File: config.mk
export PLATFORM = asap7
export DESIGN_NAME = intt_butterfly_unit
export DESIGN_NICKNAME = d
export VERILOG_FILES = /design/src/rtl/intt_butterfly_unit.sv
export SDC_FILE = /design/constraint.sdc
export NUM_CORES = 1
export LEC_CHECK = 0
export BUFFER_PORTS_ARGS = -buffer_cell BUFx3_ASAP7_75t_R
export CORE_MARGIN = 1
export CORE_UTILIZATION = 40
export CORNER = WC
export DETAILED_ROUTE_END_ITERATION = 8
export SETUP_SLACK_MARGIN = 30.0
export SLEW_MARGIN = 20
export SYNTH_ARGS = -nofsm -noshare
export SYNTH_HDL_FRONTEND = slang
export SYNTH_SLANG_ARGS = --single-unit
File: constraint.sdc
# times in ps, capacitances in fF
create_clock -name clk -period 3360 [get_ports clk]
set_input_delay 1008 -clock clk [delete_from_list [all_inputs] [get_ports clk]]
set_output_delay 1008 -clock clk [all_outputs]
set_load 1 [all_outputs]
File: src/rtl/intt_butterfly_unit.sv
// Two-stage Gentleman-Sande inverse-NTT butterfly: s = (a +/- b) * c mod q,
// q = 2^(N-1)+1. Stage 1 does the modular add/sub, stage 2 the modular multiply.

module intt_modmul #(
   parameter int LOGQ = 9
) (
   input  logic [LOGQ-1:0] a,
   input  logic [LOGQ-1:0] b,
   output logic [LOGQ-1:0] p
);
   localparam int unsigned Q = (1 << (LOGQ-1)) + 1;
   localparam logic [LOGQ+1:0] QW = (LOGQ+2)'(Q);

   logic [2*LOGQ-1:0] x;
   logic [LOGQ-2:0] lo;
   logic [LOGQ-2:0] mid;
   logic [1:0] hi;
   logic [LOGQ+1:0] r0;
   logic [LOGQ+1:0] r1;
   logic [LOGQ+1:0] r2;

   // 2^(LOGQ-1) == -1 mod q, so x == lo - mid + hi; the +q keeps r0 non-negative
   always_comb begin
      x = {{LOGQ{1'b0}}, a} * {{LOGQ{1'b0}}, b};
      lo = x[LOGQ-2:0];
      mid = x[2*LOGQ-3:LOGQ-1];
      hi = x[2*LOGQ-1:2*LOGQ-2];
      r0 = {3'b000, lo} + QW + {{LOGQ{1'b0}}, hi} - {3'b000, mid};
      r1 = (r0 >= QW) ? r0 - QW : r0;
      r2 = (r1 >= QW) ? r1 - QW : r1;
      p = r2[LOGQ-1:0];
   end
endmodule

module intt_butterfly_unit #(
   parameter int N = 9
) (
   input  logic         clk,
   input  logic         rst,
   input  logic         in_valid,
   input  logic [N-1:0] a,
   input  logic [N-1:0] b,
   input  logic [N-1:0] c,
   input  logic         sub,
   output logic         out_valid,
   output logic [N-1:0] s
);
   localparam int unsigned Q = (1 << (N-1)) + 1;
   localparam logic [N+1:0] QW = (N+2)'(Q);

   logic         s1_valid_q, s1_valid_d;
   logic [N-1:0] t_q, t_d;
   logic [N-1:0] c_q, c_d;
   logic         out_valid_q, out_valid_d;
   logic [N-1:0] s_q, s_d;
   logic [N-1:0] p;

   logic [N+1:0] sum;
   logic [N+1:0] dif;
   logic [N+1:0] t_full;

   always_comb begin
      sum = {2'b00, a} + {2'b00, b};
      dif = {2'b00, a} + QW - {2'b00, b};
      t_full = sub ? dif : sum;
      if (t_full >= QW) t_full = t_full - QW;
      s1_valid_d = in_valid;
      t_d = in_valid ? t_full[N-1:0] : t_q;
      c_d = in_valid ? c : c_q;
   end

   intt_modmul #(.LOGQ(N)) u_mul (
      .a (t_q),
      .b (c_q),
      .p (p)
   );

   // s keeps the last valid result through bubbles
   always_comb begin
      out_valid_d = s1_valid_q;
      s_d = s1_valid_q ? p : s_q;
   end

   always_ff @(posedge clk or posedge rst) begin
      if (rst) begin
         s1_valid_q <= 1'b0;
         t_q <= '0;
         c_q <= '0;
         out_valid_q <= 1'b0;
         s_q <= '0;
      end else begin
         s1_valid_q <= s1_valid_d;
         t_q <= t_d;
         c_q <= c_d;
         out_valid_q <= out_valid_d;
         s_q <= s_d;
      end
   end

   assign out_valid = out_valid_q;
   assign s = s_q;
endmodule

* Word-level counts from Yosys, hierarchy flattened
Index checks and enable logic that the tools add are counted.
** Cells by class
- $lt $le $gt $ge :: 3
- Bitwise logic cells :: 0
- Muxes and demuxes :: 4
- Equal/unequal tests :: 0
- Shift-type cells :: 0
- $mul :: 1
- Add/sub/neg operators :: 9
- Reductions and logical operators :: 0
- Div/mod/pow operators :: 0
** Operator list (count)
- >= comparator 11 x 9 -> 1 bit, second input constant :: 3
- 2-to-1 mux 11 bit :: 2
- multiplier 9 x 9 -> 18 bit :: 1
- 2-to-1 mux 9 bit :: 2
- subtractor 9 bit, second input constant :: 2
- adder 11 x 2 -> 11 bit :: 1
- subtractor 10 x 9 -> 11 bit :: 1
- subtractor 11 x 8 -> 11 bit :: 1
- subtractor 11 x 9 -> 11 bit, second input constant :: 1
- adder 8 x 9 -> 10 bit, second input constant :: 1
- adder 9 x 9 -> 10 bit :: 1
- adder 9 x 9 -> 10 bit, second input constant :: 1
** Storage, ports and cells
- Bits in writable memories :: 0
- Logic and storage cells :: 22
- Latch bits :: 0
- Output and inout bits :: 10
- Memories :: 0
- Bits in registers :: 29
- ROM bits :: 0
- Input bits :: 31

* Depth between registers and ports, before layout
Gate-level depths: netlist of the first run.
- Word-level depth :: 8
- Gate-level depth with buffers :: 35
- Gate-level depth less buffers :: 32

* Cells and area by module
From an unflattened synthesis of the first run, not the netlist that was laid out.
** Unflattened totals
- Cells, all modules :: 811
- Area total of the unflattened synthesis :: 95.353 um^2
** By module, submodules not included
- intt_modmul :: area each 54.879 um^2, seq. area each 0.000 um^2, times used 1, cells an instance 491
- intt_butterfly_unit :: area each 40.474 um^2, seq. area each 10.993 um^2, times used 1, cells an instance 320

* Worst setup path before layout of the first run
Ideal clock, no wire load.
- Kind :: input -> register
- Start :: input a[1]
- End :: register t_q[7]
- Data required time :: 3325.8 ps
- Arrival :: 1749.7 ps
- Path slack :: 1576.1 ps
- Library setup time :: 34.2 ps
- Stages on the path :: 19
- Buffers on the path :: 0
- Path through :: XOR2x2 -> AND3x1 -> FAx1 -> INVx1 -> FAx1 -> INVx1 -> FAx1 -> MAJx2 -> MAJx2 -> OR3x1 -> OA21x2 -> XNOR2x2 -> AO21x1 -> AO31x2 -> AND3x1 -> AND3x1 -> AND3x1 -> XOR2x2 -> OA21x2
** Between the ends
- Longest elaborated chain between the ends :: 5
- Elaborated cells on any way between the ends :: 7
- Those cells by class :: add/sub (4); order compare (1); mux (2)
** Ends and longest elaborated chain
- start: declaration :: RTL line 41 : input logic [N-1:0] a,
- adder 9 x 9 -> 10 bit :: RTL line 64 : dif = {2'b00, a} + QW - {2'b00, b};
- subtractor 10 x 9 -> 11 bit :: RTL line 64
- 2-to-1 mux 11 bit (*) :: RTL line 65 : t_full = sub ? dif : sum;
- subtractor 9 bit or >= comparator 11 x 9 -> 1 bit (tied branches) :: RTL line 66 : if (t_full >= QW) t_full = t_full - QW;
- 2-to-1 mux 9 bit (*) :: RTL line 66
- end signal: assignment :: RTL line 93 : t_q <= t_d;
- end: declaration :: RTL line 52 : logic [N-1:0] t_q, t_d;
Mark *: on every way between the ends. The rest lies on a longest branch, timed or not.
A chain may end at the register's enable or synchronous reset.

* Final worst setup path of the first run
- Start :: register t_q[3]
- End :: register s_q[8], in the netlist s[8]
** Between the ends
- Longest elaborated chain between the ends :: 8
- Elaborated cells on any way between the ends :: 10
- Those cells by class :: add/sub (5); mul (1); order compare (2); mux (2)
** Ends and longest elaborated chain
- multiplier 9 x 9 -> 18 bit (*) :: RTL line 24 : x = {{LOGQ{1'b0}}, a} * {{LOGQ{1'b0}}, b};
- adder 8 x 9 -> 10 bit :: RTL line 28 : r0 = {3'b000, lo} + QW + {{LOGQ{1'b0}}, hi} - {3'b000, mid};
- adder 11 x 2 -> 11 bit :: RTL line 28
- subtractor 11 x 8 -> 11 bit (*) :: RTL line 28
- subtractor 11 x 9 -> 11 bit or >= comparator 11 x 9 -> 1 bit (tied branches) :: RTL line 29 : r1 = (r0 >= QW) ? r0 - QW : r0;
- 2-to-1 mux 11 bit (*) :: RTL line 29
- subtractor 9 bit or >= comparator 11 x 9 -> 1 bit (tied branches) :: RTL line 30 : r2 = (r1 >= QW) ? r1 - QW : r1;
- 2-to-1 mux 9 bit (*) :: RTL line 30
- end signal: assignment :: RTL line 90 : s_q <= '0;
- end signal: assignment :: RTL line 96 : s_q <= s_d;
- end: declaration :: RTL line 55 : logic [N-1:0] s_q, s_d;
Marks and branches as above.

==> flow_summary.json, run 1 <==
{
  "grt_pass1_wl_microns": 2770,
  "yosys.area.top_type": "FAx1",
  "max_stage_delay_ps": 167,
  "async_flop_share": 1.00,
  "worstHoldPathType": "flop to flop",
  "htree_levels": 2,
  "drv_slew": 0,
  "dieWidth_microns": 17.3,
  "diodes": 0,
  "wl_per_cell_microns": 1.70,
  "fin_skew_ps": 5.19,
  "drt_iter0_drc": 101,
  "start_util": 0.407,
  "cp-start-kind": "flop",
  "cts.clk_slew.worst_paths_ps": 34,
  "worstMarginPinSlew_ps": 219,
  "n_fill_cell": 1215,
  "place_ws_ps": 1497,
  "drt_wl_total_microns": 1610,
  "ys_ff_latch": 29,
  "grt_pass1_vias": 6003,
  "outcome": "finished clean",
  "clock_sinks": 29,
  "cts-root-buf": "BUFx4",
  "synth_commonest_cells": "INVx1, NOR2x1, XNOR2x2, FAx1, AO21x1",
  "portBuffers": 40,
  "maxCapViolations": 0,
  "grt_max_degree": 30,
  "crit_path_frequent_cell": "FAx1",
  "placementRows": 56,
  "num_vias": 6198,
  "maxClockFrequency_mhz": 539,
  "place_congestion": 0.542,
  "post-cts-setup-buffer-count": 0,
  "syn_to_final_growth_pct": 6.85,
  "setup_violations": 0,
  "post-route-period-util": 0.552,
  "yosysSeqAreaShare": 0.117,
  "synth_area_leaders": "FAx1, DFFASRHQNx1, XNOR2x2",
  "post_cts_resized": 0,
  "cts_tree": "done",
  "die_area_sq_um": 299,
  "clk_path_buf_depth": 2,
  "relSlewSlack": 0.315,
  "rsz0062_at_grt": "false",
  "post-route-drc-count": 0,
  "core_sq_um": 230,
  "critPathRequiredTime_ps": 3411,
  "hold_viol": 0,
  "timing_worst_setup_path_type": "flop to flop",
  "die_y_microns": 17.3,
  "grt_usage": 0.0673,
  "io_pins": 41,
  "postSynthAreaPerCell_sq_um": 0.120,
  "finalSetupTns_ps": 0,
  "synth_warnings": 1,
  "slowest_stage": "DFFASRHQNx1",
  "synth_cells": 782,
  "whs_ps": 84.0,
  "cp_data_arrival_time_ps": 1905,
  "drtPass1Iterations": 3,
  "insertion_delay_ps": 80,
  "nets": 917,
  "drive_gt1_frac": 0.367,
  "period_needed_ps": 1855,
  "syn_area_sq_um": 93.7,
  "worst-path-max-fanout": 10,
  "ant_nets": 0,
  "grt-ovfl-total": 0,
  "vias_per_cell": 6.56,
  "numCtsBuffers": 5,
  "synth_cell_types": 45,
  "cts_hold_buf": 0,
  "fin_ws_ps": 1505,
  "ys.flop_type": "DFFASRHQNx1",
  "finish.utilization": 0.435,
  "end_kind": "flop",
  "synth_top_cell_area_share": 0.118,
  "dp_hpwl_microns": 1420,
  "yosysMostFrequentCell": "INVx1"
}
## registers in the layout (all words and copies together), names as in the netlist
name	flops
out_valid_d	1
out_valid	1
s	9
c_q	9
t_q	9
## worst paths after layout
check / end / cells after the start / slack [ps] / startpoint
worst max-delay path: s[8] / 31 / 1505 / t_q[3]
worst min-delay path: s[2] / 1 / 84 / s[2]
worst max register to register: s[8] / 31 / 1505 / t_q[3]
worst min register to register: s[2] / 1 / 84 / s[2]
max in group asynchronous: c_q[5] / 2 / 2340 / rst
min in group asynchronous: s[0] / 2 / 966 / rst
## critical path: cells and delay by family (launching register included)
kind,cells,cell delay [ps]
buffers and inverters,4,131
XOR/XNOR,4,235
adder cells (fa/ha/maj),8,610
flip-flops,1,167
AND/OR/NAND/NOR,5,252
AO/OA/AOI/OAI,10,423
## layout make-up
cell class	count	area [sq um]	share of cell area
tie cells	29	1.27	0.0127
flip-flops and latches	29	11.0	0.110
clock buffers	6	0.714	0.00714
multi-input cells	605	74.6	0.746
well taps	112	3.27	0.0326
inverters	115	5.04	0.0504
repair buffers	47	4.01	0.0401
clock inverters	2	0.146	0.00146
## metal layers
metal	wire length, microns	global-route usage
M6	0	0
M5	17	0.00485
M7	0	0
M4	66	0.0130
M2	693	0.164
M3	834	0.142
## layout by cell type, fill, tap and decap left out, types with 27 or more instances in the layout
cell type,Yosys,final
FAx1,54,54
AND2x2,27,27
XNOR2x2,63,63
OA21x2,36,36
BUFx3,5,40
TIEHIx1,1,29
INVx1,115,114
NAND2x1,35,35
AND3x1,32,32
NOR2x1,81,81
DFFASRHQNx1,29,29
XOR2x2,28,28
AO21x1,37,37
OR2x2,33,33
## kinds of logic after synthesis
kind of cell | after synthesis | share of synthesized area
other | 1 | 0.000467
buffers and inverters | 147 | 0.0853
XOR/XNOR | 103 | 0.178
AO/OA/AOI/OAI | 155 | 0.200
adder cells (fa/ha/maj) | 77 | 0.150
AND/OR/NAND/NOR | 270 | 0.269
flip-flops | 29 | 0.117
## metrics by stage
step,area [sq um],std cells
detailed placement,99.2,937
global placement,99.2,937
CTS,100,945
finish,100,945
floorplan,94.9,810
global route,100,945
Power of run 1 is left out: the tool's default activity adds up to more than one toggle a clock period on the data nets, which glitch-free logic cannot reach.
==> inputs of run 2 (changes only) <==
==> constraint.sdc (replaced) <==
# times in ps, capacitances in fF
create_clock -name clk -period 1574 [get_ports clk]
set_input_delay 472.2 -clock clk [delete_from_list [all_inputs] [get_ports clk]]
set_output_delay 472.2 -clock clk [all_outputs]
set_load 1 [all_outputs]
==> flow_summary.json, run 2 (synthesis results as in run 1) <==
{
  "numCtsBuffers": 5,
  "drive_gt1_frac": 0.461,
  "wl_m3_microns": 926,
  "io_pins": 41,
  "hold_viol": 0,
  "num_vias": 6794,
  "cp_data_arrival_time_ps": 1670,
  "critPathRequiredTime_ps": 1627,
  "worst-path-max-fanout": 4,
  "holdPathEnd": "s[2]",
  "fin_ws_ps": -43.0,
  "r2r_slack_ps": -43,
  "fin_skew_ps": 3.89,
  "maxCapViolations": 0,
  "insertion_delay_ps": 80,
  "wl_per_cell_microns": 1.59,
  "portBuffers": 40,
  "period_needed_ps": 1617,
  "die_area_sq_um": 299,
  "placementRows": 56,
  "drt_wl_total_microns": 1710,
  "core_sq_um": 230,
  "grtUsagem2": 0.161,
  "outcome": "finished, violations left",
  "syn_to_final_growth_pct": 19.5,
  "min_from": "s[2]",
  "grt-ovfl-total": 0,
  "post-route-period-util": 1.03,
  "start_util": 0.407,
  "r2r-start": "c_q[0]",
  "worstMarginPinSlew_ps": 207,
  "place_area_sq_um": 108,
  "n_fill_cell": 1295,
  "grt_util_m4": 0.0138,
  "dp_hpwl_microns": 1520,
  "relSlewSlack": 0.353,
  "place_ws_ps": -62.8,
  "worstHoldPathType": "flop to flop",
  "grt_pass1_wl_microns": 2900,
  "drt_iter0_drc": 147,
  "rsz0062_at_grt": "true",
  "ant_nets": 0,
  "dieWidth_microns": 17.3,
  "grt_usage": 0.0709,
  "drv_slew": 0,
  "grt_max_degree": 30,
  "max_stage_delay_ps": 107,
  "use_m3": 0.158,
  "end_kind": "flop",
  "cts.clk_slew.worst_paths_ps": 33,
  "clk_path_buf_depth": 2,
  "final_common_cell": "INVx1",
  "htree_levels": 2,
  "diodes": 0,
  "fin_area_sq_um": 112,
  "finish.utilization": 0.486,
  "maxClockFrequency_mhz": 618,
  "vias_per_cell": 6.30,
  "m4WireLength_microns": 80,
  "die_y_microns": 17.3,
  "timing_worst_setup_path_type": "flop to flop",
  "stdcell_count": 1078,
  "slowest_stage": "DFFASRHQNx1",
  "hold_path_depth": 1,
  "violations": "setup timing",
  "gr-max-usage-layer": "M2",
  "clock_sinks": 29,
  "post-route-drc-count": 0,
  "place_congestion": 0.590,
  "crit_path_frequent_cell": "FAx1",
  "drtPass1Iterations": 3,
  "r2r_end": "s[1]",
  "cts_tree": "done",
  "setup_violations": 8,
  "grt_pass1_vias": 6474,
  "nets": 1050,
  "cp-start-kind": "flop",
  "cts-root-buf": "BUFx4",
  "wl_m2_microns": 685,
  "layout_common_cells": "INVx1, BUFx2, NOR2x1",
  "place_inst": 1043,
  "worst_r2r_path_depth": 32
}
==> run 2: cell types whose count changed in the layout (fill, tap and decap cells not counted), moves of 2 or more <==
cell	previous run	this run
BUFx3	40	63
NOR2x2	4	7
BUFx6f	0	15
INVx3	2	0
NOR2x1	81	78
BUFx2	7	102
BUFx8	0	2
==> run 2: how the worst max path moves through the flow <==
stage | depth (start not counted) | start | slack, ps | to
finish | 32 | c_q[0] | -43 | s[1]
global route | 31 | t_q[4] | -96 | s[1]
CTS | 32 | c_q[0] | -43 | s[8]
detailed placement | 31 | t_q[3] | -63 | s[8]
global placement | 32 | c_q[0] | -40 | s[8]
floorplan | 33 | c_q[2] | -156 | s[8]
==> run 2: final cells by class <==
class | instances | area, sq um | share of cell area
tap | 112 | 3.27 | 0.0292
sequential | 29 | 11.0 | 0.0983
tie | 29 | 1.27 | 0.0113
timing repair buffer | 180 | 15.1 | 0.135
inverter | 115 | 5.06 | 0.0452
multi-input combinational | 605 | 75.1 | 0.671
clock buffer | 8 | 1.06 | 0.00951
==> run 2: what timing repair did <==
item / in CTS / in global routing
setup buffers: 16 / 11
hold buffers: 0 / 0
pin swaps: 21 / 24
setup endpoints to repair: 9 / 9
resized for setup: 8 / 7
==> run 2: metrics by stage <==
stage	hold WS (ps)	TNS (ps)
detailed placement	85.0	-442
global placement	83.4	-255
finish	85.1	-251
floorplan	79.2	-997
global route	86.8	-733
CTS	85.0	-250
==> run 2: worst max-delay path: cells and delay by family (launching register included) <==
family | cells | cell delay (ps)
compound gates | 11 | 419
xor+xnor | 2 | 101
fa+ha+maj | 7 | 470
buf+inv | 6 | 193
flops | 1 | 107
simple gates | 6 | 295
==> run 2: routing by layer <==
metal	share of wire	vias to the layer above
M7	0	-
M6	0	0
M5	0.012	0
M4	0.047	28
M3	0.54	199
M2	0.40	3810
M1	-	2757
Power of run 2 is left out for the same reason.
==> inputs of run 3 (changes only) <==
--- a/config.mk
+++ b/config.mk
@@ -5,7 +5,8 @@
 export SDC_FILE = /design/constraint.sdc
 export NUM_CORES = 1
 export LEC_CHECK = 0
-export BUFFER_PORTS_ARGS = -buffer_cell BUFx3_ASAP7_75t_R
+export BUFFER_PORTS_ARGS = -buffer_cell BUFx4_ASAP7_75t_R
+export CAP_MARGIN = 10
 export CORE_MARGIN = 1
 export CORE_UTILIZATION = 40
 export CORNER = WC
==> constraint.sdc (replaced) <==
# times in ps, capacitances in fF
create_clock -name clk -period 2020 [get_ports clk]
set_input_delay 606 -clock clk [delete_from_list [all_inputs] [get_ports clk]]
set_output_delay 606 -clock clk [all_outputs]
set_load 1 [all_outputs]
==> flow_summary.json, run 3 (synthesis results as in run 1) <==
{
  "outcome": "finished clean",
  "start_util": 0.407,
  "cts-root-buf": "BUFx4",
  "critPathRequiredTime_ps": 2070,
  "num_vias": 6265,
  "cp_data_arrival_time_ps": 1890,
  "worst-path-max-fanout": 10,
  "fin_skew_ps": 4.66,
  "drt_iter0_drc": 153,
  "relSlewSlack": 0.343,
  "place_inst": 939,
  "rsz0062_at_grt": "false",
  "clock_sinks": 29,
  "core_sq_um": 230,
  "grt_pass1_wl_microns": 2800,
  "maxCapViolations": 0,
  "timing_worst_setup_path_type": "flop to flop",
  "r2r_slack_ps": 180,
  "fin_ws_ps": 180,
  "post-route-drc-count": 0,
  "cts_hold_buf": 0,
  "grt_max_degree": 30,
  "wl_per_cell_microns": 1.73,
  "die_area_sq_um": 299,
  "grt_usage": 0.0690,
  "post-route-period-util": 0.911,
  "diodes": 0,
  "cp-start-kind": "flop",
  "place_congestion": 0.542,
  "finalSetupTns_ps": 0,
  "placementRows": 56,
  "syn_to_final_growth_pct": 7.61,
  "die_y_microns": 17.3,
  "dp_hpwl_microns": 1440,
  "post_cts_resized": 0,
  "stdcell_count": 947,
  "cts.clk_slew.worst_paths_ps": 33,
  "portBuffers": 40,
  "io_pins": 41,
  "worstHoldPathType": "flop to flop",
  "maxClockFrequency_mhz": 544,
  "drive_gt1_frac": 0.369,
  "place_ws_ps": 176,
  "drv_slew": 0,
  "slowest_stage": "FAx1",
  "grt_pass1_vias": 5972,
  "htree_levels": 2,
  "dieWidth_microns": 17.3,
  "hold_viol": 0,
  "numCtsBuffers": 5,
  "end_kind": "flop",
  "drtPass1Iterations": 4,
  "max_stage_delay_ps": 158,
  "period_needed_ps": 1840,
  "post-cts-setup-buffer-count": 0,
  "ant_nets": 0,
  "cts_tree": "done",
  "grt-ovfl-total": 0,
  "worstMarginPinSlew_ps": 210,
  "drt_wl_total_microns": 1640,
  "layout_common_cells": "INVx1, NOR2x1, XNOR2x2",
  "setup_violations": 0,
  "clk_path_buf_depth": 2,
  "insertion_delay_ps": 80,
  "crit_path_frequent_cell": "FAx1",
  "vias_per_cell": 6.62,
  "nets": 919,
  "final_common_cell": "INVx1"
}
## run 3: changes by cell type in the layout (fill, tap and decap cells not counted), sizes merged
cell,before,now
BUF,188,55
INV,115,117
## run 3: final cells by class
class	instances	area (sq um)
Clock inverter	2	0.160
Inverter	115	5.04
Timing Repair Buffer	49	4.74
Multi-Input combinational cell	605	74.6
Fill cell	1247	129
Clock buffer	6	0.685
Tie cell	29	1.27
Sequential cell	29	11.0
Tap cell	112	3.27
## run 3: metal layers
metal	share of wire	wire length, microns	up-vias	global-route usage
M7	0	0	-	0
M5	0.012	19	0	0.00539
M6	0	0	0	0
M3	0.53	867	182	0.147
M2	0.42	686	3560	0.166
M4	0.041	68	25	0.0132
M1	-	-	2498	-
## run 3: path summary, 6_finish.rpt
check,from,endpoint,cells after the start
setup reg to reg,t_q[5],s[8],31
hold reg to reg,s[2],s[2],1
setup / recovery,t_q[5],s[8],31
min in group asynchronous,rst,out_valid,2
hold / removal,s[2],s[2],1
max in group asynchronous,rst,c_q[8],2
## run 3: worst max-delay path: cells and delay by family (launching register included)
kind | cells | cell delay (ps)
AO/OA/AOI/OAI | 10 | 422
XOR/XNOR | 4 | 234
adder cells (fa/ha/maj) | 8 | 609
buffers and inverters | 4 | 130
flip-flops | 1 | 154
AND/OR/NAND/NOR | 5 | 257
## run 3: through the flow
| stage | instance area (sq um) | hold WS, ps | utilization |
|---|---|---|---|
| floorplan | 94.9 | 79.2 | - |
| global route | 101 | 85.2 | 0.438 |
| CTS | 101 | 82.2 | 0.438 |
| finish | 101 | 81.8 | 0.438 |
| global placement | 99.9 | 82.8 | 0.434 |
| detailed placement | 99.9 | 82.3 | 0.434 |
Power of run 3 is left out for the same reason.
